**src/rtl/axi_lite_slave_resp_pkg.sv**
```systemverilog
// Shared types for the AXI4-Lite slave responder: response codes and FSM state encodings.
package axi_lite_slave_resp_pkg;

    typedef enum logic [1:0] {
        RespOkay   = 2'b00,
        RespExokay = 2'b01,
        RespSlverr = 2'b10,
        RespDecerr = 2'b11
    } resp_t;

    typedef enum logic [1:0] {
        WIdle,
        WHaveA,
        WHaveD,
        WResp
    } wr_state_t;

    typedef enum logic {
        RIdle,
        RResp
    } rd_state_t;

    // Only OKAY and SLVERR are ever issued by this slave.
    function automatic resp_t decode_resp(logic hit);
        return hit ? RespOkay : RespSlverr;
    endfunction

endpackage

```
**src/rtl/axi_lite_slave_resp_if.sv**
```systemverilog
// AXI4-Lite AW/W/B/AR/R channel bundle with master and slave views.
interface axi_lite_slave_resp_if #(
    parameter int unsigned ADDR_WIDTH = 32,
    parameter int unsigned DATA_WIDTH = 32
);
    import axi_lite_slave_resp_pkg::*;

    logic [ADDR_WIDTH-1:0]   awaddr;
    logic                    awvalid;
    logic                    awready;
    logic [DATA_WIDTH-1:0]   wdata;
    logic [DATA_WIDTH/8-1:0] wstrb;
    logic                    wvalid;
    logic                    wready;
    resp_t                   bresp;
    logic                    bvalid;
    logic                    bready;
    logic [ADDR_WIDTH-1:0]   araddr;
    logic                    arvalid;
    logic                    arready;
    logic [DATA_WIDTH-1:0]   rdata;
    resp_t                   rresp;
    logic                    rvalid;
    logic                    rready;

    modport master (
        output awaddr, awvalid, wdata, wstrb, wvalid, bready, araddr, arvalid, rready,
        input  awready, wready, bresp, bvalid, arready, rdata, rresp, rvalid
    );

    modport slave (
        input  awaddr, awvalid, wdata, wstrb, wvalid, bready, araddr, arvalid, rready,
        output awready, wready, bresp, bvalid, arready, rdata, rresp, rvalid
    );

endinterface

```
**src/rtl/axi_lite_slave_resp_regfile.sv**
```systemverilog
// Word array behind the responder: async clear, byte-strobed write, combinational read.
module axi_lite_slave_resp_regfile #(
    parameter int unsigned DEPTH = 16,
    parameter int unsigned IDX_W = $clog2(DEPTH)
) (
    input  logic             clk,
    input  logic             rst,
    input  logic             we,
    input  logic [IDX_W-1:0] waddr,
    input  logic [31:0]      wdata,
    input  logic [3:0]       wstrb,
    input  logic [IDX_W-1:0] raddr,
    output logic [31:0]      rdata
);

    logic [31:0] mem_q [DEPTH];

    always_ff @(posedge clk or negedge rst) begin
        if (!rst) begin
            for (int unsigned i = 0; i < DEPTH; i++) begin
                mem_q[i] <= '0;
            end
        end else if (we) begin
            for (int unsigned b = 0; b < 4; b++) begin
                if (wstrb[b]) begin
                    mem_q[waddr][8*b +: 8] <= wdata[8*b +: 8];
                end
            end
        end
    end

    // Read sees the pre-edge contents, so a same-edge write is not visible yet.
    assign rdata = mem_q[raddr];

endmodule

```
**src/rtl/axi_lite_slave_resp.sv**
```systemverilog
// AXI4-Lite slave responder: independent write (AW/W/B) and read (AR/R) FSMs over a register array.
module axi_lite_slave_resp
    import axi_lite_slave_resp_pkg::*;
#(
    parameter int unsigned           ADDR_WIDTH = 32,
    parameter int unsigned           DATA_WIDTH = 32,
    parameter int unsigned           DEPTH      = 16,
    parameter logic [ADDR_WIDTH-1:0] BASE_ADDR  = '0
) (
    input logic                  clk,
    input logic                  rst,
    axi_lite_slave_resp_if.slave bus
);

    localparam int unsigned           STRB_W  = DATA_WIDTH / 8;
    localparam int unsigned           IDX_W   = $clog2(DEPTH);
    localparam logic [ADDR_WIDTH-1:0] DEPTH_A = ADDR_WIDTH'(DEPTH);

    // Unsigned wrap makes addresses below BASE_ADDR fall outside the window too.
    function automatic logic in_window(logic [ADDR_WIDTH-1:0] addr);
        logic [ADDR_WIDTH-1:0] word;
        word = (addr - BASE_ADDR) >> 2;
        return word < DEPTH_A;
    endfunction

    function automatic logic [IDX_W-1:0] word_idx(logic [ADDR_WIDTH-1:0] addr);
        logic [ADDR_WIDTH-1:0] word;
        word = (addr - BASE_ADDR) >> 2;
        return IDX_W'(word);
    endfunction

    // Write path
    wr_state_t             wr_q, wr_d;
    logic                  awready_q, awready_d;
    logic                  wready_q, wready_d;
    logic                  bvalid_q;
    resp_t                 bresp_q;
    logic [ADDR_WIDTH-1:0] awaddr_q;
    logic [DATA_WIDTH-1:0] wdata_q;
    logic [STRB_W-1:0]     wstrb_q;

    logic                  aw_hs, w_hs, commit, commit_hit;
    logic [ADDR_WIDTH-1:0] commit_addr;
    logic [DATA_WIDTH-1:0] commit_data;
    logic [STRB_W-1:0]     commit_strb;

    assign aw_hs = bus.awvalid && awready_q;
    assign w_hs  = bus.wvalid && wready_q;

    // The half that arrived first comes from the holding register, the other from the bus.
    assign commit_addr = (wr_q == WHaveA) ? awaddr_q : bus.awaddr;
    assign commit_data = (wr_q == WHaveD) ? wdata_q : bus.wdata;
    assign commit_strb = (wr_q == WHaveD) ? wstrb_q : bus.wstrb;
    assign commit_hit  = in_window(commit_addr);

    always_comb begin
        wr_d   = wr_q;
        commit = 1'b0;
        unique case (wr_q)
            WIdle: begin
                if (aw_hs && w_hs) begin
                    wr_d   = WResp;
                    commit = 1'b1;
                end else if (aw_hs) begin
                    wr_d = WHaveA;
                end else if (w_hs) begin
                    wr_d = WHaveD;
                end
            end
            WHaveA: begin
                if (w_hs) begin
                    wr_d   = WResp;
                    commit = 1'b1;
                end
            end
            WHaveD: begin
                if (aw_hs) begin
                    wr_d   = WResp;
                    commit = 1'b1;
                end
            end
            WResp: begin
                if (bus.bready) begin
                    wr_d = WIdle;
                end
            end
            default: wr_d = WIdle;
        endcase
        awready_d = (wr_d == WIdle) || (wr_d == WHaveD);
        wready_d  = (wr_d == WIdle) || (wr_d == WHaveA);
    end

    always_ff @(posedge clk or negedge rst) begin
        if (!rst) begin
            wr_q      <= WIdle;
            awready_q <= 1'b0;
            wready_q  <= 1'b0;
            bvalid_q  <= 1'b0;
            bresp_q   <= RespOkay;
            awaddr_q  <= '0;
            wdata_q   <= '0;
            wstrb_q   <= '0;
        end else begin
            wr_q      <= wr_d;
            awready_q <= awready_d;
            wready_q  <= wready_d;
            bvalid_q  <= (wr_d == WResp);
            if (commit) begin
                bresp_q <= decode_resp(commit_hit);
            end
            if (aw_hs) begin
                awaddr_q <= bus.awaddr;
            end
            if (w_hs) begin
                wdata_q <= bus.wdata;
                wstrb_q <= bus.wstrb;
            end
        end
    end

    // Read path
    rd_state_t             rd_q, rd_d;
    logic                  arready_q;
    logic                  rvalid_q;
    resp_t                 rresp_q;
    logic [DATA_WIDTH-1:0] rdata_q;
    logic                  ar_hs, rd_hit;
    logic [31:0]           rf_rdata;
    logic [DATA_WIDTH-1:0] rd_word;

    assign ar_hs   = bus.arvalid && arready_q;
    assign rd_hit  = in_window(bus.araddr);
    assign rd_word = rd_hit ? rf_rdata : '0;

    always_comb begin
        rd_d = rd_q;
        unique case (rd_q)
            RIdle:   if (ar_hs) rd_d = RResp;
            RResp:   if (bus.rready) rd_d = RIdle;
            default: rd_d = RIdle;
        endcase
    end

    always_ff @(posedge clk or negedge rst) begin
        if (!rst) begin
            rd_q      <= RIdle;
            arready_q <= 1'b0;
            rvalid_q  <= 1'b0;
            rresp_q   <= RespOkay;
            rdata_q   <= '0;
        end else begin
            rd_q      <= rd_d;
            arready_q <= (rd_d == RIdle);
            rvalid_q  <= (rd_d == RResp);
            if (ar_hs) begin
                rresp_q <= decode_resp(rd_hit);
                rdata_q <= rd_word;
            end
        end
    end

    axi_lite_slave_resp_regfile #(
        .DEPTH (DEPTH),
        .IDX_W (IDX_W)
    ) u_regfile (
        .clk   (clk),
        .rst   (rst),
        .we    (commit && commit_hit),
        .waddr (word_idx(commit_addr)),
        .wdata (commit_data),
        .wstrb (commit_strb),
        .raddr (word_idx(bus.araddr)),
        .rdata (rf_rdata)
    );

    assign bus.awready = awready_q;
    assign bus.wready  = wready_q;
    assign bus.bvalid  = bvalid_q;
    assign bus.bresp   = bresp_q;
    assign bus.arready = arready_q;
    assign bus.rvalid  = rvalid_q;
    assign bus.rresp   = rresp_q;
    assign bus.rdata   = rdata_q;

endmodule

```
**src/flat_wrapper.sv**
```systemverilog
// flat-port wrapper written by rule: the top's interface ports become plain ports
module axi_lite_slave_resp_flat import axi_lite_slave_resp_pkg::*;
#(
    parameter int unsigned           ADDR_WIDTH = 32,
    parameter int unsigned           DATA_WIDTH = 32,
    parameter int unsigned           DEPTH      = 16,
    parameter logic [ADDR_WIDTH-1:0] BASE_ADDR  = '0
)
  (clk, rst, bus_awaddr, bus_awvalid, bus_wdata, bus_wstrb, bus_wvalid, bus_bready, bus_araddr, bus_arvalid, bus_rready, bus_awready, bus_wready, bus_bresp, bus_bvalid, bus_arready, bus_rdata, bus_rresp, bus_rvalid);
  axi_lite_slave_resp_if #(.ADDR_WIDTH(ADDR_WIDTH), .DATA_WIDTH(DATA_WIDTH)) bus_i ();
  input logic clk;
  input logic rst;
  input wire logic [$bits(bus_i.awaddr)-1:0] bus_awaddr;
  input wire logic [$bits(bus_i.awvalid)-1:0] bus_awvalid;
  input wire logic [$bits(bus_i.wdata)-1:0] bus_wdata;
  input wire logic [$bits(bus_i.wstrb)-1:0] bus_wstrb;
  input wire logic [$bits(bus_i.wvalid)-1:0] bus_wvalid;
  input wire logic [$bits(bus_i.bready)-1:0] bus_bready;
  input wire logic [$bits(bus_i.araddr)-1:0] bus_araddr;
  input wire logic [$bits(bus_i.arvalid)-1:0] bus_arvalid;
  input wire logic [$bits(bus_i.rready)-1:0] bus_rready;
  output wire logic [$bits(bus_i.awready)-1:0] bus_awready;
  output wire logic [$bits(bus_i.wready)-1:0] bus_wready;
  output wire logic [$bits(bus_i.bresp)-1:0] bus_bresp;
  output wire logic [$bits(bus_i.bvalid)-1:0] bus_bvalid;
  output wire logic [$bits(bus_i.arready)-1:0] bus_arready;
  output wire logic [$bits(bus_i.rdata)-1:0] bus_rdata;
  output wire logic [$bits(bus_i.rresp)-1:0] bus_rresp;
  output wire logic [$bits(bus_i.rvalid)-1:0] bus_rvalid;
  assign bus_i.awaddr = bus_awaddr;
  assign bus_i.awvalid = bus_awvalid;
  assign bus_i.wdata = bus_wdata;
  assign bus_i.wstrb = bus_wstrb;
  assign bus_i.wvalid = bus_wvalid;
  assign bus_i.bready = bus_bready;
  assign bus_i.araddr = bus_araddr;
  assign bus_i.arvalid = bus_arvalid;
  assign bus_i.rready = bus_rready;
  assign bus_awready = bus_i.awready;
  assign bus_wready = bus_i.wready;
  assign bus_bresp = bus_i.bresp;
  assign bus_bvalid = bus_i.bvalid;
  assign bus_arready = bus_i.arready;
  assign bus_rdata = bus_i.rdata;
  assign bus_rresp = bus_i.rresp;
  assign bus_rvalid = bus_i.rvalid;
  axi_lite_slave_resp #(.ADDR_WIDTH(ADDR_WIDTH), .DATA_WIDTH(DATA_WIDTH), .DEPTH(DEPTH), .BASE_ADDR(BASE_ADDR)) u_core (.clk(clk), .rst(rst), .bus(bus_i));
endmodule
```
**config.mk**
```make
export PLATFORM = ihp-sg13g2
export DESIGN_NAME = axi_lite_slave_resp_flat
export DESIGN_NICKNAME = d
export VERILOG_FILES = /design/src/rtl/axi_lite_slave_resp_pkg.sv /design/src/rtl/axi_lite_slave_resp_if.sv /design/src/rtl/axi_lite_slave_resp_regfile.sv /design/src/rtl/axi_lite_slave_resp.sv /design/src/flat_wrapper.sv
export SDC_FILE = /design/constraint.sdc
export NUM_CORES = 1
export LEC_CHECK = 0
export ABC_CLOCK_PERIOD_IN_PS = 2750
export BUFFER_PORTS_ARGS = -buffer_cell sg13g2_buf_2
export CAP_MARGIN = 20
export CORE_ASPECT_RATIO = 1.1
export CORE_UTILIZATION = 40
export CTS_BUF_LIST = sg13g2_buf_2 sg13g2_buf_4 sg13g2_buf_8
export DETAILED_ROUTE_END_ITERATION = 8
export GPL_ROUTABILITY_DRIVEN = 0
export PLACE_DENSITY = 0.56
export SLEW_MARGIN = 20
export SYNTH_ARGS = -nofsm -noshare
export SYNTH_HDL_FRONTEND = slang
export SYNTH_HIERARCHICAL = 1
export SYNTH_SLANG_ARGS = --single-unit
```
**constraint.sdc**
```tcl
create_clock -name clk -period 2.75 [get_ports clk]
set_input_delay 0.55 -clock clk [delete_from_list [all_inputs] [get_ports clk]]
set_output_delay 0.55 -clock clk [all_outputs]
set_load 0.01 [all_outputs]
```
==> Word-level counts from Yosys, hierarchy flattened <==
Cells that the tools add are included.
{ "word_totals": {"reg_bits": 623, "input_bits": 107, "out_inout_bits": 41, "wordCells": 95} }
{ "classes": {"order_cmp": 5, "n_eq_ne": 6, "muxes": 42, "n_bitwise": 4, "n_reduce_logical": 10} }
{ "op_table": {"columns": ["cell", "n"], "rows": [
  ["$mux W512", 7],
  ["$bwmux W512", 4],
  ["$demux W32 S4", 4],
  ["$mux W32", 6],
  ["$bmux W32 S4", 1],
  ["$lt A30 B5 Y1 const B", 2],
  ["$mux W24", 1],
  ["$mux W16", 1],
  ["$mux W2", 8],
  ["$ge A5 B5 Y1 const B", 2],
  ["$not A4 Y5", 2],
  ["$eq A2 B2 Y1 const B", 4],
  ["$mux W8", 1],
  ["$pmux W2 S4", 1],
  ["$logic_and A1 B1 Y1", 6],
  ["$lt A5 B1 Y1 const B", 1],
  ["$mux W1", 5],
  ["$eq A2 B1 Y1 const B", 2],
  ["$logic_not A2 Y1", 2],
  ["$mux W4", 1],
  ["$pmux W1 S3", 1],
  ["$logic_or A1 B1 Y1", 2],
  ["$not A1 Y1", 2],
  ["$pmux W1 S2", 1]
]} }

==> Longest topological paths before layout <==
Gate-level depths: netlist (run 1).
{ "depth": {"word_depth": 18, "mapped_depth": 11} }

==> By module <==
The synthesis (run 1) kept the hierarchy.
{ "modules_own_cells": {"columns": ["mod", "n_inst", "cells_each", "area_per_inst_um2", "seq_area_each_um2"], "rows": [
  ["axi_lite_slave_resp_regfile", 1, 1542, 43682.9, 25082.3],
  ["axi_lite_slave_resp", 1, 380, 8625.7, 5241.8]
]} }

==> Worst setup path before layout (run 1) <==
No wires, ideal clock.
{ "synth_path": {"kind": "input -> register", "start": "input bus_awaddr[13]", "end": "register u_core/u_regfile/mem_q[120] (netlist bit)", "setup_ns": 0.122, "t_arrival_ns": 1.948, "setup_slack_ns": 0.680, "stages": 11, "path_cell_list": "or4_1 -> nor4_1 -> nand4_1 -> a221oi_1 -> buf_8 -> buf_8 -> nand4_1 -> buf_4 -> nor2_1 -> buf_8 -> mux2_1"} }
{ "synth_via": {"elab_chain_len": 3} }
{ "synth_rtl": {"columns": ["item", "line_no", "text"], "rows": [
  ["start: declaration", "flat_wrapper.sv:13", "input wire logic [$bits(bus_i.awaddr)-1:0] bus_awaddr;"],
  ["$mux W32", "axi_lite_slave_resp.sv:51", "assign commit_addr = (wr_q == WHaveA) ? awaddr_q : bus.awaddr;"],
  ["$lt A30 B5 Y1", "axi_lite_slave_resp.sv:23", "return word < DEPTH_A;"],
  ["$logic_and A1 B1 Y1", "axi_lite_slave_resp.sv:168", ".we (commit && commit_hit),"],
  ["end signal: indexed assignment", "axi_lite_slave_resp_regfile.sv:26", "mem_q[waddr][8*b +: 8] <= wdata[8*b +: 8];"],
  ["end: declaration", "axi_lite_slave_resp_regfile.sv:16", "logic [31:0] mem_q [DEPTH];"]
]} }
Every way passes these cells.
A chain may end at the register's enable or synchronous reset.

==> Worst setup path after layout (run 1) <==
{ "layout_path": {"start": "register u_core.wr_q[1]", "end": "register u_core/u_regfile/mem_q[218] (netlist bit)"} }
{ "layout_via": {"elab_chain_len": 15, "elab_cells_between_ends": 29, "cone_classes": "order compare: 3; eq/ne: 2; mux: 20; bitwise: 1; reduce/logical: 3"} }
{ "layout_rtl": {"columns": ["item", "line_no", "text"], "rows": [
  ["start: declaration", "axi_lite_slave_resp.sv:33", "wr_state_t wr_q, wr_d;"],
  ["start signal: assignment", "axi_lite_slave_resp.sv:95", "wr_q <= WIdle;"],
  ["start signal: assignment", "axi_lite_slave_resp.sv:104", "wr_q <= wr_d;"],
  ["$eq A2 B1 Y1", "axi_lite_slave_resp.sv:51, axi_lite_slave_resp.sv:59", null],
  ["$mux W32", "axi_lite_slave_resp.sv:51", null],
  ["$not A4 Y5 (implied by the code)", "axi_lite_slave_resp_regfile.sv:26", null],
  ["$demux W32 S4", "axi_lite_slave_resp_regfile.sv:26", null],
  ["$bwmux W512", "axi_lite_slave_resp_regfile.sv:26", null],
  ["$mux W512", "axi_lite_slave_resp_regfile.sv:25", "if (wstrb[b]) begin"],
  ["$mux W512", "axi_lite_slave_resp_regfile.sv:23", "end else if (we) begin"],
  ["$bwmux W512", "axi_lite_slave_resp_regfile.sv:26", null],
  ["$mux W512", "axi_lite_slave_resp_regfile.sv:25", null],
  ["$mux W512", "axi_lite_slave_resp_regfile.sv:23", null],
  ["$bwmux W512", "axi_lite_slave_resp_regfile.sv:26", null],
  ["$mux W512", "axi_lite_slave_resp_regfile.sv:25", null],
  ["$mux W512", "axi_lite_slave_resp_regfile.sv:23", null],
  ["$bwmux W512", "axi_lite_slave_resp_regfile.sv:26", null],
  ["$mux W512", "axi_lite_slave_resp_regfile.sv:25", null]
]} }
Several ways; a longest one is shown, not always the timed one. The select of a mux whose other input is x is not followed.

==> results of run 1 <==
[cells in the final DEF, fill, tap and decap left out, types with 2 or more instances in the layout]
cell type / netlist / layout
nand2b_2: 2 / 2
nand2_1: 69 / 69
nor2b_1: 5 / 5
o21ai_1: 33 / 33
buf_4: 72 / 3
dfrbpq_1: 619 / 619
a21oi_1: 4 / 4
mux2_1: 618 / 618
buf_2: 30 / 223
or4_1: 4 / 4
nand3_1: 2 / 2
buf_1: 89 / 248
tielo: 1 / 2
nand2_2: 4 / 4
nor3_1: 18 / 18
buf_8: 31 / 103
nor3_2: 21 / 21
inv_1: 36 / 36
nand4_1: 13 / 13
or3_1: 3 / 3
and2_1: 3 / 3
nand2b_1: 9 / 9
a22oi_1: 64 / 64
nor2_1: 19 / 19
nor4_2: 2 / 2
mux4_1: 128 / 128
nor4_1: 16 / 16
[worst paths after layout]
| check | from | end | slack (ns) |
|---|---|---|---|
| max | u_core/wr_q[1] | u_core/u_regfile/mem_q[218] | 0.36 |
| min | u_core/bus.rdata[20] | u_core/bus.rdata[20] | 0.28 |
| max reg2reg | u_core/wr_q[1] | u_core/u_regfile/mem_q[218] | 0.36 |
| min reg2reg | u_core/bus.rdata[20] | u_core/bus.rdata[20] | 0.28 |
| max in group asynchronous | rst | u_core/wdata_q[6] | 1.46 |
| min in group asynchronous | rst | u_core/wdata_q[8] | 0.51 |
[flip-flops by register name, indices dropped and copies added (netlist names)]
name / flops
u_core/bus.bresp: 1
u_core/awaddr_q: 30
u_core/bus.awready: 1
u_core/bus.rvalid: 1
u_core/bus.arready: 1
u_core/bus.bvalid: 1
u_core/bus.rresp: 1
u_core/bus.rdata: 32
u_core/u_regfile/mem_q: 512
u_core/wr_q: 2
u_core/wdata_q: 32
u_core/wstrb_q: 4
u_core/bus.wready: 1
[report_power, final]
part | internal [mW] | switching, mW
Sequential | 12.9 | 0.174
Combinational | 1.01 | 1.44
Clock | 2.60 | 2.21
Total | 16.5 | 3.83
[tightest hold or removal path: stages, from the launching register on]
cell and delay [ns]:
dfrbpq_1 0.18, nand2_1 0.04, o21ai_1 0.04
[through the flow]
stage | util | std cells | setup slack (ns) | power [mW] | hold WS (ns)
6_report | 0.434 | 2277 | 0.362 | 20.3 | 0.280
5_1_grt | 0.434 | 2277 | 0.161 | 21.0 | 0.262
4_1_cts | 0.434 | 2277 | 0.387 | 20.4 | 0.286
3_5_place_dp | 0.416 | 2179 | 0.0407 | 15.7 | 0.276
3_3_place_gp | 0.416 | 2179 | 0.0215 | 15.6 | 0.275
2_1_floorplan | - | 1923 | 0.680 | 14.9 | 0.287
[per-layer routing]
metal / global-route usage / up-vias / share of wire
Metal1: - / 8328 / -
Metal2: 0.175 / 7935 / 0.49
Metal3: 0.147 / 54 / 0.50
Metal4: 0.000449 / 0 / 0.0037
Metal5: 0 / - / 0
[final cells by class]
class                   count  area [µm²]
fillers                  7241       72900
flip-flops and latches    619       30300
multi-input cells        1042       19000
repair buffers            480        4010
clock buffers              97        2290
inverters                  36         196
tie cells                   2        14.5
clock inverters             1        10.9
[synthesized netlist by cell type]
library cell | count | area (µm²)
a21o_1 | 1 | 12.7
a21oi_1 | 4 | 36.3
a221oi_1 | 1 | 14.5
a22oi_1 | 64 | 694
and2_1 | 3 | 27.2
and4_1 | 1 | 14.5
buf_1 | 89 | 646
buf_16 | 1 | 45.4
buf_2 | 30 | 272
buf_4 | 72 | 1050
buf_8 | 31 | 731
dfrbpq_1 | 619 | 30300
dlygate4sd1_1 | 1 | 14.5
inv_1 | 36 | 196
mux2_1 | 618 | 11200
mux4_1 | 128 | 4880
nand2_1 | 69 | 501
nand2_2 | 4 | 43.5
nand2b_1 | 9 | 81.6
nand2b_2 | 2 | 29.0
nand3_1 | 2 | 18.1
nand4_1 | 13 | 142
nor2_1 | 19 | 138
nor2_2 | 1 | 10.9
nor2b_1 | 5 | 45.4
nor3_1 | 18 | 163
nor3_2 | 21 | 343
nor4_1 | 16 | 174
nor4_2 | 2 | 43.5
o21ai_1 | 33 | 299
or2_1 | 1 | 9.07
or3_1 | 3 | 38.1
or4_1 | 4 | 58.1
tielo | 1 | 7.26
[logic make-up after synthesis]
family / Yosys count / share of synthesized area
simple gates: 193 / 0.0359
buf+inv: 260 / 0.0564
other cells: 1 / 0.000139
mux: 746 / 0.308
compound gates: 103 / 0.0202
flops: 619 / 0.580
==> run metrics, run 1 <==
Buf/Inv on CP 4; CP startpoint kind flip-flop; Worst Setup Path Type flip-flop to flip-flop; dpl hpwl 70.9 mm; grt ovf 0; GRT Overall Usage 0.0804; synthesis-stage register bit count 619; violated checks fanout limit; CTS Sinks 619; Setup Skew 0.00964 ns; WP data arrival 2.65 ns; max cap viols 0; post-CTS resize count 0; via count 16,300; Detailed Routing Iterations Pass 1 6; LEAKAGE 4900 nW; run status finished with violations; Synth warnings 5; crit-path cells nand2b_2 > nor4_2 > nand4_1 > a221oi_1 > buf_2 > buf_1 > nand2_1 > buf_1 > nor3_1 > buf_2 > mux2_1; first-pass GRT wire length 146 mm; Rel. slew slack 0.754; Clock Tree Root buf_8; final wirelength 97.5 mm; post-route cell area 0.0559 mm²; initial detailed-routing violation count 545; Setup-failing EPs final 0; clock buffer depth 3; Pwr per Cell Area 364 mW/mm²; largest net degree at the start of global routing 17; Peak VDD IR 5.59 mV; I/O Pins 148; WHS Path Cells 2; row cnt 99; CTS Hold Bufs 0; CTS Buf Count 95; Die H 414 µm; Syn Area/Cell 27.2 µm²; wl on Metal2 48.2 mm; Worst Reg-to-Reg Cells 11; sequential share of the synthesized area 0.580; antenna-violating nets left 0; number of global-route vias before repair 18,900; Port Buffer Count 141; initial antenna violation count 0; setup bufs post-CTS 0; Core Region 0.129 mm²; Clock Latency Late Sink 0.38 ns; Final #Nets 2,383; Top delay family on crit path simple AND/OR/NAND/NOR gates; Final min period 2.39 ns; DP Area 0.0536 mm²; pins over their fanout limit 1; setup_tns 0 ns; Hold WC Path Type flip-flop to flip-flop; Synth cell types 34; Avg WL per Cell 42.8 µm; RSZ-0062 raised after global routing false; H-tree depth 4; routed wl Metal4 365 µm; vias per inst 7.17; Clk pin slew, worst setup/hold paths 0.03 ns; Fin. Hold Viols 0; area growth from synthesis to layout 6.81%; layout cell share with drive strength beyond 1 0.158; Starting Density 0.406; die area 0.157 mm²; drc violations 0; Levels on crit path 11; Final Max Tran Viols 0; Max Clk Rate 419 MHz; Crit path required time 3.01 ns; Die X 380 µm; CP Capture Type flip-flop; Worst Path Max Fanout 8; Final period util 0.868; Antenna diodes 0; Cell Area, Synth 0.0523 mm²; CP max stage delay 0.26 ns; CTS tree done; Metal3 wire length 48.9 mm; CP max stage cell a221oi_1; TAP cells 0; Slew @ Worst Pin 0.617 ns; Synth Instances 1,922
Note: power is estimated with default switching activity, not from simulation.
==> run 2, diff against run 1 <==
--- a/config.mk
+++ b/config.mk
@@ -7,3 +7,3 @@
 export LEC_CHECK = 0
-export ABC_CLOCK_PERIOD_IN_PS = 2750
+export ABC_CLOCK_PERIOD_IN_PS = 2800
 export BUFFER_PORTS_ARGS = -buffer_cell sg13g2_buf_2
@@ -16,2 +16,3 @@
 export PLACE_DENSITY = 0.56
+export SETUP_SLACK_MARGIN = 0.15
 export SLEW_MARGIN = 20
==> constraint.sdc (replaced) <==
create_clock -name clk -period 2.8 [get_ports clk]
set_input_delay 0.28 -clock clk [delete_from_list [all_inputs] [get_ports clk]]
set_output_delay 0.28 -clock clk [all_outputs]
set_load 0.01 [all_outputs]
==> run 2 against run 1 <==
  * Largest cell class unchanged
  * Global-route usage hardly changed
  * Worst hold slack worse by 0.18 ns
  * The flow still finishes with violations (fanout limit)
  * Cell count is 0.18% lower
  * Combinational power hardly changed
==> run metrics, run 2 (same netlist as run 1, synthesis figures left out) <==
run status finished with violations; violated checks fanout limit; setup bufs post-CTS 0 (unchanged); Setup-failing EPs final 0 (unchanged); CTS Buf Count 95 (unchanged); Worst Setup Path Type flip-flop to flip-flop; setup_tns 0 ns (unchanged); Worst Reg-to-Reg Cells 11 (unchanged); wl on Metal2 48.5 mm (+0.58%); TAP cells 0 (unchanged); largest net degree at the start of global routing 17 (unchanged); grt ovf 0 (unchanged); DP Area 0.0535 mm² (-0.16%); CP Capture Type flip-flop; Max Clk Rate 447 MHz (+6.7%); post-CTS resize count 0 (unchanged); Clock Latency Late Sink 0.38 ns (about the same); area growth from synthesis to layout 6.67%; Antenna diodes 0 (unchanged); Top delay family on crit path simple AND/OR/NAND/NOR gates; Pwr per Cell Area 358 mW/mm² (-1.6%); reg2reg end u_core/u_regfile/mem_q[266]; final wirelength 98.6 mm (+1.1%); combinational power share 0.121 (about the same); placed cell count 2,174 (-0.23%); Final #Nets 2,379 (-0.17%); switching share of power 0.189 (+0.000845); I/O Pins 148 (unchanged); Crit path required time 3.06 ns (+0.05 ns); layout cell share with drive strength beyond 1 0.156 (-0.00192); drc violations 0 (unchanged); clock share of power 0.237 (about the same); initial antenna violation count 0 (unchanged); CP max stage cell buf_2; CTS tree done; Buf/Inv on CP 4 (unchanged); Metal3 wire length 49.4 mm (+0.95%); Detailed Routing Iterations Pass 1 4 (-2); die area 0.157 mm² (unchanged); Final min period 2.24 ns (-0.150 ns); Pwr Total 20.0 mW (-1.7%); Final period util 0.799 (-0.0691); H-tree depth 4 (unchanged); non-filler instance count after layout 2,273 (-0.18%); post-route cell area 0.0558 mm² (-0.13%); Worst Path Max Fanout 8 (unchanged); first-pass GRT wire length 146 mm (-0.14%); row cnt 99 (unchanged); Fin. Hold Viols 0 (unchanged); Clk pin slew, worst setup/hold paths 0.03 ns (about the same); hold path endpoint u_core/wdata_q[25]; Flop pwr share 0.642 (about the same); Psw 3.78 mW (-1.2%); CP max stage delay 0.23 ns (-0.03 ns); commonest non-fill, non-tap cell in the layout dfrbpq_1; Setup Skew 0.0101 ns (+0.000498 ns); pins over their fanout limit 1 (unchanged); WHS Path Cells 2 (unchanged); crit-path cells nand2b_2 > nor4_2 > nand4_1 > a221oi_1 > buf_2 > buf_1 > nand2_1 > buf_1 > nor3_1 > buf_2 > mux2_1; Hold WC Path Type input pin to flip-flop; flop2flop setup slack 0.56 ns (+0.20 ns); vias per inst 7.21 (+0.66%); Avg WL per Cell 43.4 µm (+1.3%); Peak VDD IR 4.85 mV (-13%); Starting Density 0.406 (unchanged); antenna-violating nets left 0 (unchanged); via count 16,400 (+0.48%); GRT Overall Usage 0.0807 (+0.000321); number of global-route vias before repair 18,600 (-1.6%); Rel. slew slack 0.674 (-0.0797); CTS Sinks 619 (unchanged); Slew @ Worst Pin 0.817 ns (+0.200 ns); dpl hpwl 71.3 mm (+0.53%); most frequent cells in the layout dfrbpq_1 (619), mux2_1 (618), buf_1 (248); RSZ-0062 raised after global routing false; LEAKAGE 4910 nW (+0.28%); routed wl Metal4 732 µm (+100%); initial detailed-routing violation count 586 (+7.5%); # fillers 7,214 (-0.37%); max cap viols 0 (unchanged); Die X 380 µm (unchanged); Top reg by flops u_core/u_regfile/mem_q; Internal 16.2 mW (-1.8%); critical hold path startpoint bus_wdata[25]; clock buffer depth 3 (unchanged); Core Region 0.129 mm² (unchanged); Port Buffer Count 141 (unchanged); CP startpoint kind flip-flop; WP data arrival 2.50 ns (-0.15 ns); max FFs per register 512 (unchanged); r2r startpoint u_core/wr_q[1]; Final Max Tran Viols 0 (unchanged); Clock Tree Root buf_8; Die H 414 µm (unchanged)
-- run 2: worst max path at each step --
stage                   startpoint                           to  slack (ns)  depth (start not counted)
floorplan           bus_awaddr[13]  u_core/u_regfile/mem_q[120]         1.0                         11
global placement    bus_awaddr[13]  u_core/u_regfile/mem_q[296]        0.48                         12
detailed placement  bus_awaddr[13]  u_core/u_regfile/mem_q[266]        0.45                         12
CTS                 u_core/wr_q[0]  u_core/u_regfile/mem_q[267]        0.51                          8
global route        u_core/wr_q[0]  u_core/u_regfile/mem_q[266]        0.37                          8
finish              u_core/wr_q[1]  u_core/u_regfile/mem_q[266]        0.56                         11
-- run 2: metal layers --
layer	track usage	part of all wire
Metal2	0.177	0.49
Metal3	0.147	0.50
Metal4	0	0.0074
Metal5	0	0
-- run 2: cell type report --
cell class              instances  area, µm²  share of cell area
tie cells                       2       14.5            0.000260
repair buffers                476       3940              0.0706
clock inverters                 1       10.9            0.000195
inverters                      36        196             0.00351
multi-input cells            1042      19000               0.341
clock buffers                  97       2290              0.0410
flip-flops and latches        619      30300               0.543
-- run 2: through the flow --
step	utilization	setup slack (ns)	hold WS, ns
2_1_floorplan	-	1.00	0.287
3_3_place_gp	0.415	0.479	0.276
3_5_place_dp	0.415	0.452	0.275
4_1_cts	0.433	0.508	0.0202
5_1_grt	0.433	0.369	0.00866
6_report	0.433	0.562	0.100
-- run 2: repair_timing --
action / CTS / global route
endpoints found under the setup margin: 0 / 0
hold buffers: 0 / 1
endpoints found under the hold margin: 0 / 1
-- run 2: power groups by stage --
stage / sequential, mW / combinational [mW] / clock, mW
final: 12.8 / 2.42 / 4.74
after global routing: 12.9 / 2.67 / 5.11
after CTS: 12.8 / 2.45 / 4.80
after detailed placement: 13.0 / 2.44 / 0
after global placement: 12.9 / 2.39 / 0
after floorplan: 12.9 / 1.76 / 0
==> run 3, diff against run 2 <==
ABC_AREA = 1   (was unset)
ABC_CLOCK_PERIOD_IN_PS = 1900   (was 2800)
PLACE_DENSITY = 0.58   (was 0.56)
clock period = 1.9 ns   (was 2.8 ns; I/O delays follow)
==> run 3 against run 2 <==
  * The run still ends with fanout limit unresolved
  * First-iteration DRC count increased by 110%
  * Wire length increased by 23%
  * Non-clock buffer count increased by 411
  * Clock-buffer cell count unchanged
  * Worst hold slack improved by 0.016 ns
  * Cell count increased by 93%
  * Critical path depth increased by 5
  * Global-route usage increased by 0.93 points
  * Clock power increased by 49%
  * Critical endpoint is now u_core/u_regfile/mem_q[429]
  * Largest power group unchanged
==> run metrics, run 3 <==
Hold WC Path Type input pin to flip-flop; register area 0.0303 mm² (about the same); largest cells by area after synthesis dfrbpq_1 (52%), nand2_1 (14%), o21ai_1 (8.7%), nand3_1 (5.8%), buf_8 (2.7%); max cap viols 0 (unchanged); hold path endpoint u_core/bus.rdata[9]; area growth from synthesis to layout 11.9%; Core Region 0.144 mm² (+12%); initial antenna violation count 0 (unchanged); area of the multi-input gates 0.0213 mm² (+12%); violated checks fanout limit; Synth Instances 3,697 (+92%); grt ovf 0 (unchanged); I/O Pins 148 (unchanged); sequential share of the synthesized area 0.525 (-0.0550); flop2flop setup slack 0.26 ns (-0.30 ns); post-route cell area 0.0646 mm² (+16%); CP startpoint kind input pin; final wirelength 121 mm (+23%); synthesis-stage register bit count 619 (unchanged); GRT Overall Usage 0.0900 (+0.00933); Buf/Inv on CP 6 (+2); CTS Buf Count 95 (unchanged); CP Capture Type flip-flop; run status finished with violations; TAP cells 0 (unchanged); top-area cell type share of the netlist area 0.525 (-0.0550); WHS Path Cells 4 (+2); largest area contributor in the netlist dfrbpq_1; clock buffer depth 3 (unchanged); Syn Area/Cell 15.6 µm² (-43%); Slew @ Worst Pin 0.420 ns (-0.397 ns); Pwr per Cell Area 477 mW/mm² (+33%); CP max stage cell dlygate4sd3_1; Worst Path Max Fanout 8 (unchanged); placed cell count 4,163 (+91%); Avg WL per Cell 27.7 µm (-36%); commonest non-fill, non-tap cell in the layout nand2_1; WP data arrival 1.91 ns (-0.59 ns); Crit path required time 2.16 ns (-0.90 ns); count leader, synth nand2_1; Antenna diodes 0 (unchanged); Max Clk Rate 607 MHz; antenna-violating nets left 0 (unchanged); Peak VDD IR 25.3 mV (+420%); Post-synth top cells nand2_1 (1,106), dfrbpq_1 (619), o21ai_1 (557); most used cell along the critical path nand2_2; Die X 397 µm (+4.6%); CP max stage delay 0.37 ns (+0.14 ns); initial detailed-routing violation count 1,215 (+110%); setup_tns 0 ns (unchanged); Clock Tree Root buf_8; number of global-route vias before repair 26,200 (+41%); H-tree depth 4 (unchanged); Die H 434 µm (+4.7%); CTS tree done; DP Area 0.0603 mm² (+13%); Setup Skew 0.0144 ns (+0.00425 ns); Pwr Total 30.8 mW (+54%); crit-path cells dlygate4sd3_1 > buf_2 > nor2_1 > nand2_1 > nor2_1 > nand2_1 > nand2_2 > nand2_2 > nor2_2 > buf_8 > nand2_2 > inv_4 > buf_1 > nand2_2 > buf_4 > o21ai_1; Top reg by flops u_core/u_regfile/mem_q; Final Max Tran Viols 0 (unchanged); Cell Area, Synth 0.0578 mm² (+10%); row cnt 105 (+6.1%); CTS Sinks 619 (unchanged); non-filler instance count after layout 4,377 (+93%); Setup-failing EPs final 0 (unchanged); layout cell share with drive strength beyond 1 0.141 (-0.0157); hold_ws 0.116 ns (+0.0160 ns); via count 26,100 (+59%); Clock Latency Late Sink 0.40 ns (+0.02 ns); reg2reg end u_core/u_regfile/mem_q[429]; max FFs per register 512 (unchanged); # fillers 8,713 (+21%); Starting Density 0.402 (-0.00382); drc violations 0 (unchanged); Final #Nets 4,482 (+88%); Worst Setup Path Type input pin to flip-flop; ys flop type dfrbpq_1; r2r startpoint u_core/wr_q[0]; LEAKAGE 5260 nW (+7.0%); vias per inst 5.97 (-17%); first-pass GRT wire length 184 mm (+26%); Port Buffer Count 141 (unchanged); die area 0.172 mm² (+9.5%); Fin. Hold Viols 0 (unchanged); Top delay family on crit path buffers and inverters; critical hold path startpoint bus_arvalid; Clk pin slew, worst setup/hold paths 0.03 ns (about the same); pins over their fanout limit 1 (unchanged); dpl hpwl 92.5 mm (+30%); Rel. slew slack 0.832 (+0.158); Final min period 1.65 ns; Detailed Routing Iterations Pass 1 5 (+1); RSZ-0062 raised after global routing true; Synth cell types 29 (-15%); largest net degree at the start of global routing 17 (unchanged); Synth warnings 5 (unchanged); Worst Reg-to-Reg Cells 15 (+4); Final period util 0.868; most frequent cells in the layout nand2_1 (1,072), dfrbpq_1 (617), o21ai_1 (557)
==> run 3: cell count changes in the layout (fill, tap and decap cells not counted), moves of 89 or more <==
cell / before / now
nand3_1: 2 / 368
inv_1: 36 / 225
a21oi_1: 4 / 93
nand2_1: 69 / 1072
mux4_1: 128 / 0
nand2b_1: 9 / 149
nor2_1: 19 / 147
buf_1: 248 / 413
o21ai_1: 33 / 557
mux2_1: 618 / 20
==> run 3: final cells by class <==
| cell class | count | share of cell area |
|---|---|---|
| clock inverters | 2 | 0.000253 |
| repair buffers | 887 | 0.145 |
| inverters | 236 | 0.0212 |
| flip-flops and latches | 619 | 0.469 |
| clock buffers | 97 | 0.0354 |
| multi-input cells | 2534 | 0.329 |
| tie cells | 2 | 0.000225 |
==> run 3: how the worst max path moves through the flow <==
stage	slack, ns	to	cells past startpoint	from
after floorplan	0.39	u_core/u_regfile/mem_q[367]	17	u_core/wr_q[0]
after global placement	0.05	u_core/u_regfile/mem_q[458]	13	u_core/wr_q[0]
after detailed placement	0.04	u_core/u_regfile/mem_q[462]	13	u_core/wr_q[0]
after CTS	0.15	u_core/u_regfile/mem_q[452]	13	u_core/wr_q[0]
after global routing	0.08	u_core/u_regfile/mem_q[177]	16	u_core/wr_q[0]
final	0.25	u_core/u_regfile/mem_q[429]	16	bus_awaddr[10]
==> run 3: tightest hold or removal path: cells and delay by family <==
family,cells,cell delay (ns)
and+or+nand+nor,3,0.19
buffers and inverters,1,0.06
==> run 3: per-layer routing <==
layer	global-route usage	vias to the layer above	routed length [µm]
Metal1	-	13700	-
Metal2	0.231	12000	68000
Metal3	0.138	393	50700
Metal4	0.000340	4	2690
Metal5	0	-	13
==> run 3: cell families after synthesis <==
| kind of cell | count (synthesis) | share of synthesized area |
|---|---|---|
| DFF | 619 | 0.525 |
| muxes | 20 | 0.00628 |
| other | 1 | 0.000126 |
| buffers and inverters | 543 | 0.109 |
| and+or+nand+nor | 1863 | 0.257 |
| AOI/OAI and AO/OA | 651 | 0.102 |
==> run 3: what timing repair did <==
| action | CTS | global route |
|---|---|---|
| pin swaps | 6 | 20 |
| setup endpoints to repair | 290 | 449 |
| resized for setup | 11 | 101 |
| setup buffers | 8 | 37 |
| hold buffers | 68 | 2 |
| hold endpoints to repair | 69 | 2 |
==> run 3: power by group <==
part,switching [mW],internal [mW]
Combinational,3.35,1.60
Sequential,0.243,18.6
Clock,3.32,3.76
==> run 3: per-stage QoR <==
stage | setup slack [ns] | utilization
2_1_floorplan | 0.393 | -
3_3_place_gp | 0.0550 | 0.420
3_5_place_dp | 0.0450 | 0.420
4_1_cts | 0.153 | 0.444
5_1_grt | 0.0816 | 0.450
6_report | 0.252 | 0.450
